[config.mk]
export PLATFORM = asap7
export DESIGN_NAME = main_alu
export DESIGN_NICKNAME = d
export VERILOG_FILES = /design/src/rtl/main_alu_pkg.sv /design/src/rtl/main_alu_core.sv /design/src/rtl/main_alu.sv
export SDC_FILE = /design/constraint.sdc
export NUM_CORES = 1
export LEC_CHECK = 0
export ABC_AREA = 1
export BUFFER_PORTS_ARGS = -buffer_cell BUFx2_ASAP7_75t_R
export CAP_MARGIN = 20
export CORE_MARGIN = 2.5
export CORE_UTILIZATION = 56
export CORNER = TC
export DETAILED_ROUTE_END_ITERATION = 10
export HOLD_SLACK_MARGIN = 3.0
export PLACE_DENSITY_LB_ADDON = 0.08
export SETUP_SLACK_MARGIN = 15.0
export SYNTH_ARGS = -nofsm -noshare
export SYNTH_HDL_FRONTEND = slang
export SYNTH_SLANG_ARGS = --single-unit
[constraint.sdc]
# times in ps, capacitances in fF
create_clock -name clk -period 360 [get_ports clk]
set_input_delay 72 -clock clk [delete_from_list [all_inputs] [get_ports clk]]
set_output_delay 72 -clock clk [all_outputs]
set_load 2 [all_outputs]
[src/rtl/main_alu_pkg.sv]
// Shared constants for the registered 8-bit ALU.
// Holds the state encodings, operation select indices and datapath width.
package main_alu_pkg;

    localparam int W   = 8;
    localparam int OPS = 6;

    localparam logic [1:0] ST_RESET   = 2'b00;
    localparam logic [1:0] ST_LOAD    = 2'b01;
    localparam logic [1:0] ST_PERSIST = 2'b10;

    localparam int OP_ADD = 0;
    localparam int OP_SUB = 1;
    localparam int OP_AND = 2;
    localparam int OP_OR  = 3;
    localparam int OP_XOR = 4;
    localparam int OP_NOT = 5;

endpackage

[src/rtl/main_alu_core.sv]
// Combinational ALU: (num1, num2, out_sel) -> alu_result.
// Ports: num1/num2 operands, out_sel one-hot op select, alu_result.
module main_alu_core
    import main_alu_pkg::*;
(
    input  logic [W-1:0]   num1,
    input  logic [W-1:0]   num2,
    input  logic [OPS-1:0] out_sel,
    output logic [W-1:0]   alu_result
);

    // Lowest set select bit wins; an all-zero or unknown
    // select matches no branch and yields zero.
    always_comb begin
        alu_result = '0;
        case (1'b1)
            out_sel[OP_ADD]: alu_result = num1 + num2;
            out_sel[OP_SUB]: alu_result = num1 - num2;
            out_sel[OP_AND]: alu_result = num1 & num2;
            out_sel[OP_OR]:  alu_result = num1 | num2;
            out_sel[OP_XOR]: alu_result = num1 ^ num2;
            out_sel[OP_NOT]: alu_result = ~num1;
            default:         alu_result = '0;
        endcase
    end

endmodule

[src/rtl/main_alu.sv]
// Registered ALU with a RESET/LOAD/PERSIST control FSM.
// Ports: clk, rst_n, in_sel, num1, num2, out_sel, out, currState, nextState.
module main_alu
    import main_alu_pkg::*;
(
    input  logic           clk,
    input  logic           rst_n,
    input  logic [2:0]     in_sel,
    input  logic [W-1:0]   num1,
    input  logic [W-1:0]   num2,
    input  logic [OPS-1:0] out_sel,
    output logic [W-1:0]   out,
    output logic [1:0]     currState,
    output logic [1:0]     nextState
);

    logic [W-1:0] alu_result;
    logic [W-1:0] out_d;

    main_alu_core u_core (
        .num1       (num1),
        .num2       (num2),
        .out_sel    (out_sel),
        .alu_result (alu_result)
    );

    always_ff @(posedge clk or negedge rst_n) begin
        if (!rst_n) begin
            currState <= ST_RESET;
        end else begin
            currState <= nextState;
        end
    end

    // Reset request outranks load, load outranks persist.
    // The unused 2'b11 encoding recovers to RESET.
    always_comb begin
        nextState = ST_PERSIST;
        if (currState == 2'b11) begin
            nextState = ST_RESET;
        end else if (in_sel[0]) begin
            nextState = ST_RESET;
        end else if (in_sel[1]) begin
            nextState = ST_LOAD;
        end else begin
            nextState = ST_PERSIST;
        end
    end

    // The result register follows the state being entered,
    // so a request lands on out after the same edge.
    always_comb begin
        out_d = out;
        case (nextState)
            ST_RESET:   out_d = '0;
            ST_LOAD:    out_d = alu_result;
            ST_PERSIST: out_d = out;
            default:    out_d = '0;
        endcase
    end

    always_ff @(posedge clk or negedge rst_n) begin
        if (!rst_n) begin
            out <= '0;
        end else begin
            out <= out_d;
        end
    end

endmodule

### Word-level counts from Yosys, hierarchy flattened

Index checks and enable logic that the tools add are counted.

| cells by class | value |
|---|---|
| $add $sub $neg | 2 |
| equal/unequal tests | 3 |
| mux-type cells | 10 |
| bitwise operators | 4 |

Operators with widths:

| operator | count |
|---|---|
| 8-bit two-way mux | 6 |
| 8-bit one-hot mux with 2 select lines | 1 |
| 8-bit adder | 1 |
| 8-bit bitwise AND | 1 |
| 8-bit NOT | 1 |
| 8-bit OR | 1 |
| 8-bit subtractor | 1 |
| 8-bit XOR | 1 |
| 2-bit two-way mux | 3 |
| 2-bit == test (second input constant) | 2 |
| 2-bit by 1-bit == test with 1-bit output (second input constant) | 1 |

| storage, ports and cells | value |
|---|---|
| register bits | 10 |
| input bits | 27 |

### Longest topological paths before layout

Gate-level depths: netlist (run 1).

| logic depth | value |
|---|---|
| word-level depth | 8 |
| depth in mapped cells | 10 |
| depth with buffers taken out | 10 |

### Hierarchy

From an unflattened synthesis (run 1), not the netlist that was laid out.

| second synthesis, totals | value |
|---|---|
| cell total of the unflattened synthesis | 252 |
| area total of the unflattened synthesis | 28.664 µm² |

By module, submodules not included:

| module | instances | cells each | area each (µm²) | seq. area each (µm²) |
|---|---|---|---|---|
| main_alu_core | 1 | 200 | 19.741 | 0.000 |
| main_alu | 1 | 52 | 8.923 | 3.791 |

### Worst setup path before layout (run 1)

No wires, ideal clock.

| timing path | value |
|---|---|
| kind | input port to flip-flop |
| start point | input port num2[1] |
| end point | register out[5] |
| library setup time | 23.3 ps |
| arrival time | 297.4 ps |
| required time | 336.7 ps |
| setup slack | 39.3 ps |
| stages on the path | 10 |
| cells stage by stage | INVx1 -> FAx1 -> INVx1 -> FAx1 -> INVx1 -> OR3x1 -> NAND2x1 -> XOR2x2 -> AO21x1 -> OAI21x1 |

| between the ends | value |
|---|---|
| longest elaborated chain between the ends | 4 |
| elaborated cells on any way between the ends | 5 |

RTL lines:

| element | RTL line | RTL |
|---|---|---|
| start: declaration | main_alu.sv:10 | `input logic [W-1:0] num2,` |
| 8-bit subtractor | main_alu_core.sv:18 | `out_sel[OP_SUB]: alu_result = num1 - num2;` |
| 8-bit two-way mux | main_alu_core.sv:16 | `case (1'b1)` |
| 8-bit two-way mux (*) | main_alu_core.sv:16 |  |
| 8-bit one-hot mux with 2 select lines (*) | main_alu.sv:54 | `case (nextState)` |
| end signal: assignment | main_alu.sv:66 | `out <= out_d;` |
| end: declaration | main_alu.sv:12 | `output logic [W-1:0] out,` |

Every way passes the cells marked *; elsewhere a longest branch is shown, timed or not.
A chain may end at the register's enable or synchronous reset.

### Worst setup path in the final report (run 1)

| timing path | value |
|---|---|
| start point | input port num2[0] |
| end point | register out[5] |

Same word-level chain as after synthesis.

==> impl_metrics.tcl, run 1 <==
set metrics [dict create \
    crit_type "in -> reg" \
    rsz0062_at_grt "no" \
    areaGrowthSynthToFinish_pct 17.36 \
    vias_per_cell 6.121 \
    swShare_pct 42.95 \
    ys_seq_area_share_pct 15.56 \
    avgSynthCellArea_um2 0.1088 \
    port_buffers 37 \
    cts-root-buf "BUFx2" \
    nets 298 \
    yosys.area_share.simple_pct 23.28 \
    track_usage_pct 4.633 \
    firstDrtPassIters 4 \
    pin_count 39 \
    grt_pass1_vias 1805 \
    post_layout_nonfiller_instances 313 \
    vdd_drop_max_v 0.001558 \
    path_cells "BUFx2 -> NAND2x1 -> FAx1 -> INVx1 -> FAx1 -> INVx1 -> OR3x1 -> NAND2x1 -> XOR2x2 -> AO21x1 -> OAI21x1" \
    end_kind "flip-flop" \
    die_y_um 11.60 \
    mostFrequentLayoutCell "BUFx2" \
    power_uw 142.2 \
    ys_ff_latch 10 \
    placementRows 23 \
    required_ps 381 \
    dp_hpwl_um 469.5 \
    cts.path.max_buffers 2 \
    drive_gt1_share_pct 31.46 \
    cap_violations 0 \
    postLayoutCoreUtil_pct 70.46 \
    insertion_delay_ps 39 \
    dp_cells 309 \
    pwr-share-seq_pct 18.9 \
    final_cell_mix "40 x BUFx2, 34 x INVx1, 27 x NAND2x1, 24 x OAI21x1, 22 x AO21x1" \
    holdBufCountCts 0 \
    p_int_uw 81.09 \
    htree_levels 1 \
    finalSetupTns_ps 0 \
    arrival_ps 319 \
    dr_total_vias 1916 \
    syn_inst 224 \
    pwr-share-comb_pct 61.0 \
    synth_xor_area_share_pct 10.53 \
    cts_made_buffers 3 \
    dieWidth_um 11.60 \
    regToRegSetupSlack_ps 131 \
    initialDrtViolationCount 16 \
    cts_sinks 10 \
    die_area_um2 134.4 \
    synth_comb_area_leader "compound AO/OA/AOI/OAI gates" \
    grt_pass1_wl_um 821 \
    skew_ps 2.423 \
    finalHoldViolCount 0 \
    cpPeakStageDelay_ps 33 \
    slew_headroom_pct 75.62 \
    gp_congestion 0.5211 \
    worstPathBufferInverterCount 3 \
    drt-total-wl_um 519 \
    p_leak_nw 19.01 \
    start_util_pct 60.04 \
    yosysWarningCount 1 \
    antennaDiodeCount 0 \
    path_delay_family "simple AND/OR/NAND/NOR gates" \
    ctsResizeCount 0 \
    ant_nets 0 \
    finalMaxSlewViolations 0 \
    cp_slowest_cell "OR3x1" \
    min_period_over_period_pct 82.82 \
    grt_overflow 0 \
    routedWlPerCell_um 1.658 \
    p_per_area_mw_per_mm2 4973 \
    worst_pin_slew_ps 78.02 \
    power_switching_uw 61.06 \
    hold_class "in -> async" \
    cts_setup_buffers 0 \
    post-route-min-period_ps 298.2 \
    synth_cell_type_count 28 \
    syn-cell-area_um2 24.36 \
    holdWs_ps 27.81 \
    startpoint_type "input port" \
    path_clk_slew_ps 19 \
    fmax_mhz 3354 \
    outcome "completed" \
    synthAdderAreaFrac_pct 2.513 \
    finalSetupViolCount 0 \
    drc_errors 0 \
    cts_tree "built" \
    grt_max_degree 11 \
    worstPathMaxFanout 4 \
    synth_compound_area_share_pct 36.68 \
    coreArea_um2 40.58 \
    clkPwrFrac_pct 20.2 \
]
## registers in the layout (all words and copies together), names as in the netlist
signal,count
currState,2
out,8
## cell usage after synthesis (all sizes together)
master	count	area share (%)
NAND2	27	9.7
DFFASRHQN	10	16
OAI21	24	11
NOR3	2	1.3
OA21	11	4.6
XOR2	11	7.2
OAI22	3	1.8
NOR2	17	6.1
AOI211	1	0.72
BUF	11	3.9
FA	3	2.5
TIEHI	1	0.18
AND4	1	0.42
AO21	22	7.9
AO22	4	2.2
OR3	7	2.5
AND3	2	0.72
AOI22	2	1.2
AOI21	13	6.2
OR2	1	0.36
AND2	6	2.2
AO221	1	0.60
INV	39	7.4
XNOR2	5	3.3
## path summary, 6_finish.rpt
path                         startpoint     end  depth (start not counted)
min in group clk                 out[3]  out[3]                          1
min reg2reg                      out[3]  out[3]                          1
min                               rst_n  out[3]                          1
max                             num2[0]  out[5]                         11
max reg2reg                currState[0]  out[5]                          6
max in group asynchronous         rst_n  out[7]                          1
## routing by layer
layer  wire length (um)  part of all wire (%)  GRT usage (%)  vias up
M1                    -                     -              -      797
M2                  195                    38          9.470      995
M3                  230                    44          8.642      105
M4                   64                    12          2.352       19
M5                   28                   5.4          2.250        0
M6                    0                     0              0        0
M7                    0                     0              0        -
## cell type report
class	instances	area [um2]
tie cells	10	0.4374
multi-input cells	163	17.79
clock buffers	4	0.3937
flip-flops and latches	10	3.791
well taps	46	1.341
repair buffers	41	3.047
fillers	242	11.98
inverters	39	1.793
## metrics by stage
step	cell area (um2)	worst slack, ps
after floorplan	24.76	39.29
after global placement	28.20	18.80
after detailed placement	28.20	16.31
after CTS	28.59	62.45
after global routing	28.59	54.32
final	28.59	61.83
## power groups by stage
stage          logic, mW  clock network (mW)  registers [mW]
4_1_cts           0.0872              0.0290          0.0268
3_3_place_gp      0.0864                   0          0.0273
6_report          0.0867              0.0287          0.0268
2_1_floorplan     0.0714                   0          0.0272
5_1_grt           0.0908              0.0300          0.0269
3_5_place_dp      0.0871                   0          0.0274
## cells by family (layout without fill, tap and decap cells)
| group | count (synthesis) | in the layout |
|---|---|---|
| AND/OR/NAND/NOR | 63 | 63 |
| buffers and inverters | 50 | 84 |
| flip-flops | 10 | 10 |
| adder cells (fa/ha/maj) | 3 | 3 |
| other | 1 | 10 |
| XOR/XNOR | 16 | 16 |
| AO/OA/AOI/OAI | 81 | 81 |
Note: power is estimated with default switching activity, not from simulation.
==> run 2: changes to the inputs <==
clock period = 275 ps   (was 360 ps; I/O delays follow)
==> run 2 against run 1 <==
Compared with the run above: wire length up 3.7%; hold slack got worse by 14 ps; global-route usage grew 0.26 points; sequential power increased by 31%.
==> impl_metrics.tcl, run 2 (synthesis gave the netlist of run 1 again) <==
set metrics [dict create \
    fmax_mhz 3812 \
    path_delay_family "adder cells" \
    final_cell_mix "36 x BUFx2, 32 x INVx1, 32 x BUFx3, 26 x NAND2x1, 24 x OAI21x1" \
    gp_congestion 0.5230 \
    rsz0062_at_grt "yes" \
    wl_m3_um 243 \
    hold_class "in -> async" \
    top_layer "M5" \
    largest_register "out" \
    worst_pin_slew_ps 77.58 \
    cts-root-buf "BUFx2" \
    antennaDiodeCount 0 \
    grt_pass1_vias 1942 \
    drive_gt1_share_pct 38.98 \
    cp_slowest_cell "OR3x1" \
    largest_reg_flops 8 \
    mostFrequentLayoutCell "BUFx2" \
    cts_tree "built" \
    track_usage_pct 4.891 \
    postLayoutCoreUtil_pct 78.08 \
    power_uw 186.9 \
    cap_violations 0 \
    path_cells "BUFx12f -> NAND2x2 -> FAx1 -> INVx1 -> FAx1 -> INVx1 -> OR3x1 -> NAND2x1 -> XOR2x2 -> AO21x1 -> OAI21x1" \
    vdd_drop_max_v 0.001928 \
    finalSetupViolCount 0 \
    start_util_pct 60.04 \
    firstDrtPassIters 3 \
    cts_sinks 10 \
    insertion_delay_ps 38 \
    skew_ps 2.141 \
    grt_max_degree 11 \
    stdcell_area_um2 31.68 \
    dp_hpwl_um 479.4 \
    finalHoldViolCount 0 \
    min_period_over_period_pct 95.39 \
    place_area_um2 30.71 \
    cts.path.max_buffers 2 \
    wl_m2_um 207 \
    ant_nets 0 \
    holdBufCountCts 0 \
    crit_type "in -> reg" \
    finalSetupTns_ps 0 \
    startpoint_type "input port" \
    routed-wl-m4_um 67 \
    cts_made_buffers 3 \
    htree_levels 1 \
    areaGrowthSynthToFinish_pct 30.04 \
    p_leak_nw 23.25 \
    multi_input_area_um2 17.85 \
    end_kind "flip-flop" \
    worstPathMaxFanout 2 \
    initialDrtViolationCount 49 \
    grt_pass1_wl_um 893 \
    seq_area_um2 3.791 \
    drc_errors 0 \
    placementRows 23 \
    routedWlPerCell_um 1.578 \
    holdWs_ps 13.60 \
    cpPeakStageDelay_ps 33 \
    grt_overflow 0 \
    p_per_area_mw_per_mm2 5899 \
    slew_headroom_pct 75.76 \
    vias_per_cell 5.979 \
    post-route-min-period_ps 262.3 \
    required_ps 294 \
    pin_count 39 \
    outcome "completed" \
    drt-total-wl_um 538 \
    fillers 269 \
    nets 327 \
    top_regs "out x8, currState x2" \
    port_buffers 37 \
    dr_total_vias 2039 \
    finalMaxSlewViolations 0 \
    die_area_um2 134.4 \
    coreArea_um2 40.58 \
    worstPathBufferInverterCount 3 \
    dieWidth_um 11.60 \
    arrival_ps 281 \
    die_y_um 11.60 \
    path_clk_slew_ps 17 \
]
run 2: worst paths after layout:
check | from | to | slack (ps) | cells after the start
max | num1[0] | out[5] | 13 | 11
min | rst_n | out[0] | 14 | 1
max reg2reg | currState[0] | out[1] | 64 | 6
min reg2reg | out[3] | out[3] | 58 | 1
max in group asynchronous | rst_n | out[7] | 247 | 1
min in group clk | out_sel[0] | out[7] | 51 | 3
run 2: power breakdown:
| group | total, mW | internal [mW] | switching [mW] |
|---|---|---|---|
| clock | 0.0235 | 0.0112 | 0.0123 |
| sequential | 0.0352 | 0.0336 | 0.00163 |
| combinational | 0.128 | 0.0613 | 0.0668 |
| total | 0.187 | 0.106 | 0.0808 |
run 2: final cells by class:
type | instances | area share [%]
multi-input cells | 163 | 56.33
repair buffers | 70 | 19.47
flip-flops and latches | 10 | 11.97
inverters | 39 | 5.937
well taps | 46 | 4.234
tie cells | 10 | 1.381
clock buffers | 3 | 0.6903
run 2: what timing repair did:
action | in CTS | in global routing
endpoints found under the setup margin | 1 | 2
pin swaps | 7 | 1
resized for setup | 14 | 0
setup buffers | 1 | 2
cloned | 0 | 0
run 2: through the flow:
step	worst slack [ps]	std cells
finish	12.69	341
CTS	11.29	339
detailed placement	-44.66	335
global placement	-39.32	335
global route	1.005	341
floorplan	-9.829	233
run 2: worst register-to-register path: stages (launching register included):
cell,delay (ps)
DFFASRHQNx1,64
NOR2x1,19
INVx1,11
AND3x1,31
BUFx3,27
OA21x2,23
AO22x1,22
run 2: routing by layer:
metal / track usage, % / vias up
M7: 0 / -
M6: 0 / 0
M5: 1.410 / 0
M4: 2.087 / 20
M3: 9.495 / 115
M2: 10.73 / 1051
M1: - / 853
==> run 3: changes to the inputs <==
GPL_TIMING_DRIVEN = 0   (was not set)
REMOVE_ABC_BUFFERS = 1   (was not set)
==> run 3 against run 2 <==
Compared with the run above: combinational power decreased by 7%; first-iteration DRC count decreased by 16%; non-clock buffer count decreased by 24; register-to-register slack got worse by 4 ps; largest cell class unchanged.
==> impl_metrics.tcl, run 3 (synthesis gave the netlist of run 1 again) <==
set metrics [dict create \
    outcome "completed" \
    p_per_area_mw_per_mm2 5988 \
    placementRows 23 \
    cpPeakStageDelay_ps 33 \
    postLayoutCoreUtil_pct 73.01 \
    skew_ps 1.734 \
    pin_count 39 \
    vias_per_cell 6.142 \
    slew_headroom_pct 76.54 \
    largest_register "out" \
    ant_nets 0 \
    fmax_mhz 3801 \
    finalHoldViolCount 0 \
    top_regs "out x8, currState x2" \
    port_buffers 37 \
    die_area_um2 134.4 \
    dieWidth_um 11.60 \
    drt-total-wl_um 532 \
    grt_overflow 0 \
    cp_slowest_cell "OR3x1" \
    timing.rr.start "currState[0]" \
    multi_input_area_um2 17.86 \
    end_kind "flip-flop" \
    cts_tree "built" \
    dp_hpwl_um 454.5 \
    dr_total_vias 1947 \
    firstDrtPassIters 2 \
    arrival_ps 282 \
    rsz0062_at_grt "yes" \
    areaGrowthSynthToFinish_pct 21.60 \
    path_cells "BUFx12f -> NAND2x2 -> FAx1 -> INVx1 -> FAx1 -> INVx1 -> OR3x1 -> NAND2x1 -> XOR2x2 -> AO21x1 -> OAI21x1" \
    gp_congestion 0.5101 \
    cts_made_buffers 3 \
    worstPathBufferInverterCount 3 \
    path_delay_family "simple AND/OR/NAND/NOR gates" \
    die_y_um 11.60 \
    largest_reg_flops 8 \
    drc_errors 0 \
    startpoint_type "input port" \
    worst_pin_slew_ps 75.07 \
    cts-root-buf "BUFx2" \
    stdcell_area_um2 29.63 \
    min_period_over_period_pct 95.67 \
    grt_max_degree 11 \
    cts.path.max_buffers 2 \
    place_area_um2 27.85 \
    p_leak_nw 20.74 \
    nets 303 \
    rr_worst_depth 6 \
    grt_pass1_wl_um 857 \
    cts_sinks 10 \
    seq_area_um2 3.791 \
    path_clk_slew_ps 16 \
    hold_class "in -> async" \
    fillers 256 \
    initialDrtViolationCount 41 \
    required_ps 294 \
    routedWlPerCell_um 1.678 \
    post-route-min-period_ps 263.1 \
    worstPathMaxFanout 3 \
    regToRegSetupSlack_ps 60 \
    grt_pass1_vias 1838 \
    coreArea_um2 40.58 \
    antennaDiodeCount 0 \
    htree_levels 1 \
    start_util_pct 60.04 \
    crit_type "in -> reg" \
    finalSetupTns_ps 0 \
    r2r-end "out[3]" \
    final_cell_mix "36 x BUFx2, 31 x INVx1, 26 x NAND2x1, 24 x OAI21x1, 22 x AO21x1" \
    vdd_drop_max_v 0.001889 \
    track_usage_pct 4.770 \
    finalMaxSlewViolations 0 \
    insertion_delay_ps 37 \
    finalSetupViolCount 0 \
    drive_gt1_share_pct 34.32 \
    mostFrequentLayoutCell "BUFx2" \
    cap_violations 0 \
]
run 3: through the flow:
step	total power, mW	worst slack (ps)	hold slack, ps	std cells
5_1_grt	0.1859	-0.4134	13.30	317
3_5_place_dp	0.1483	-67.60	57.40	305
3_3_place_gp	0.1476	-67.10	57.38	305
6_report	0.1774	11.92	15.02	317
2_1_floorplan	0.1212	-28.26	33.84	222
4_1_cts	0.1757	1.860	13.77	315
run 3: routing by layer:
layer / vias up / wire (um) / global-route usage, %
M5: 0 / 30 / 1.800
M3: 91 / 236 / 9.091
M6: 0 / 0 / 0
M7: - / 0 / 0
M2: 1031 / 205 / 10.25
M1: 805 / - / -
M4: 20 / 59 / 2.087
run 3: final cells by class:
cell class                      count  share of cell area [%]
Tap cell                           46                   4.528
Timing Repair Buffer               46                   13.83
Tie cell                           10                   1.476
Sequential cell                    10                   12.80
Clock buffer                        3                  0.7382
Multi-Input combinational cell    163                   60.29
Inverter                           39                   6.348
run 3: timing repair:
item	in CTS	in global routing
gates resized for setup	14	8
hold endpoints to repair	0	0
setup buffers	7	2
hold buffers	0	0
pin swaps	5	7
endpoints found under the setup margin	4	4
run 3: worst register-to-register path, stage delays in order (launching register included):
cell and delay, ps:
DFFASRHQNx1 61, NOR2x1 19, INVx1 11, AND3x2 39
INVx1 24, AO21x1 29, OAI22x1 13
run 3: worst max path at each step:
stage / start / to / cells past startpoint
after CTS: num1[0] / out[5] / 11
after floorplan: num2[1] / out[5] / 10
after detailed placement: num2[1] / out[5] / 11
after global routing: num1[0] / out[5] / 11
final: num1[0] / out[5] / 11
after global placement: num2[1] / out[5] / 11
run 3: power by group:
group          switching [mW]  internal, mW  total, mW
clock                  0.0120        0.0112     0.0232
sequential            0.00154        0.0336     0.0351
combinational          0.0651        0.0540      0.119
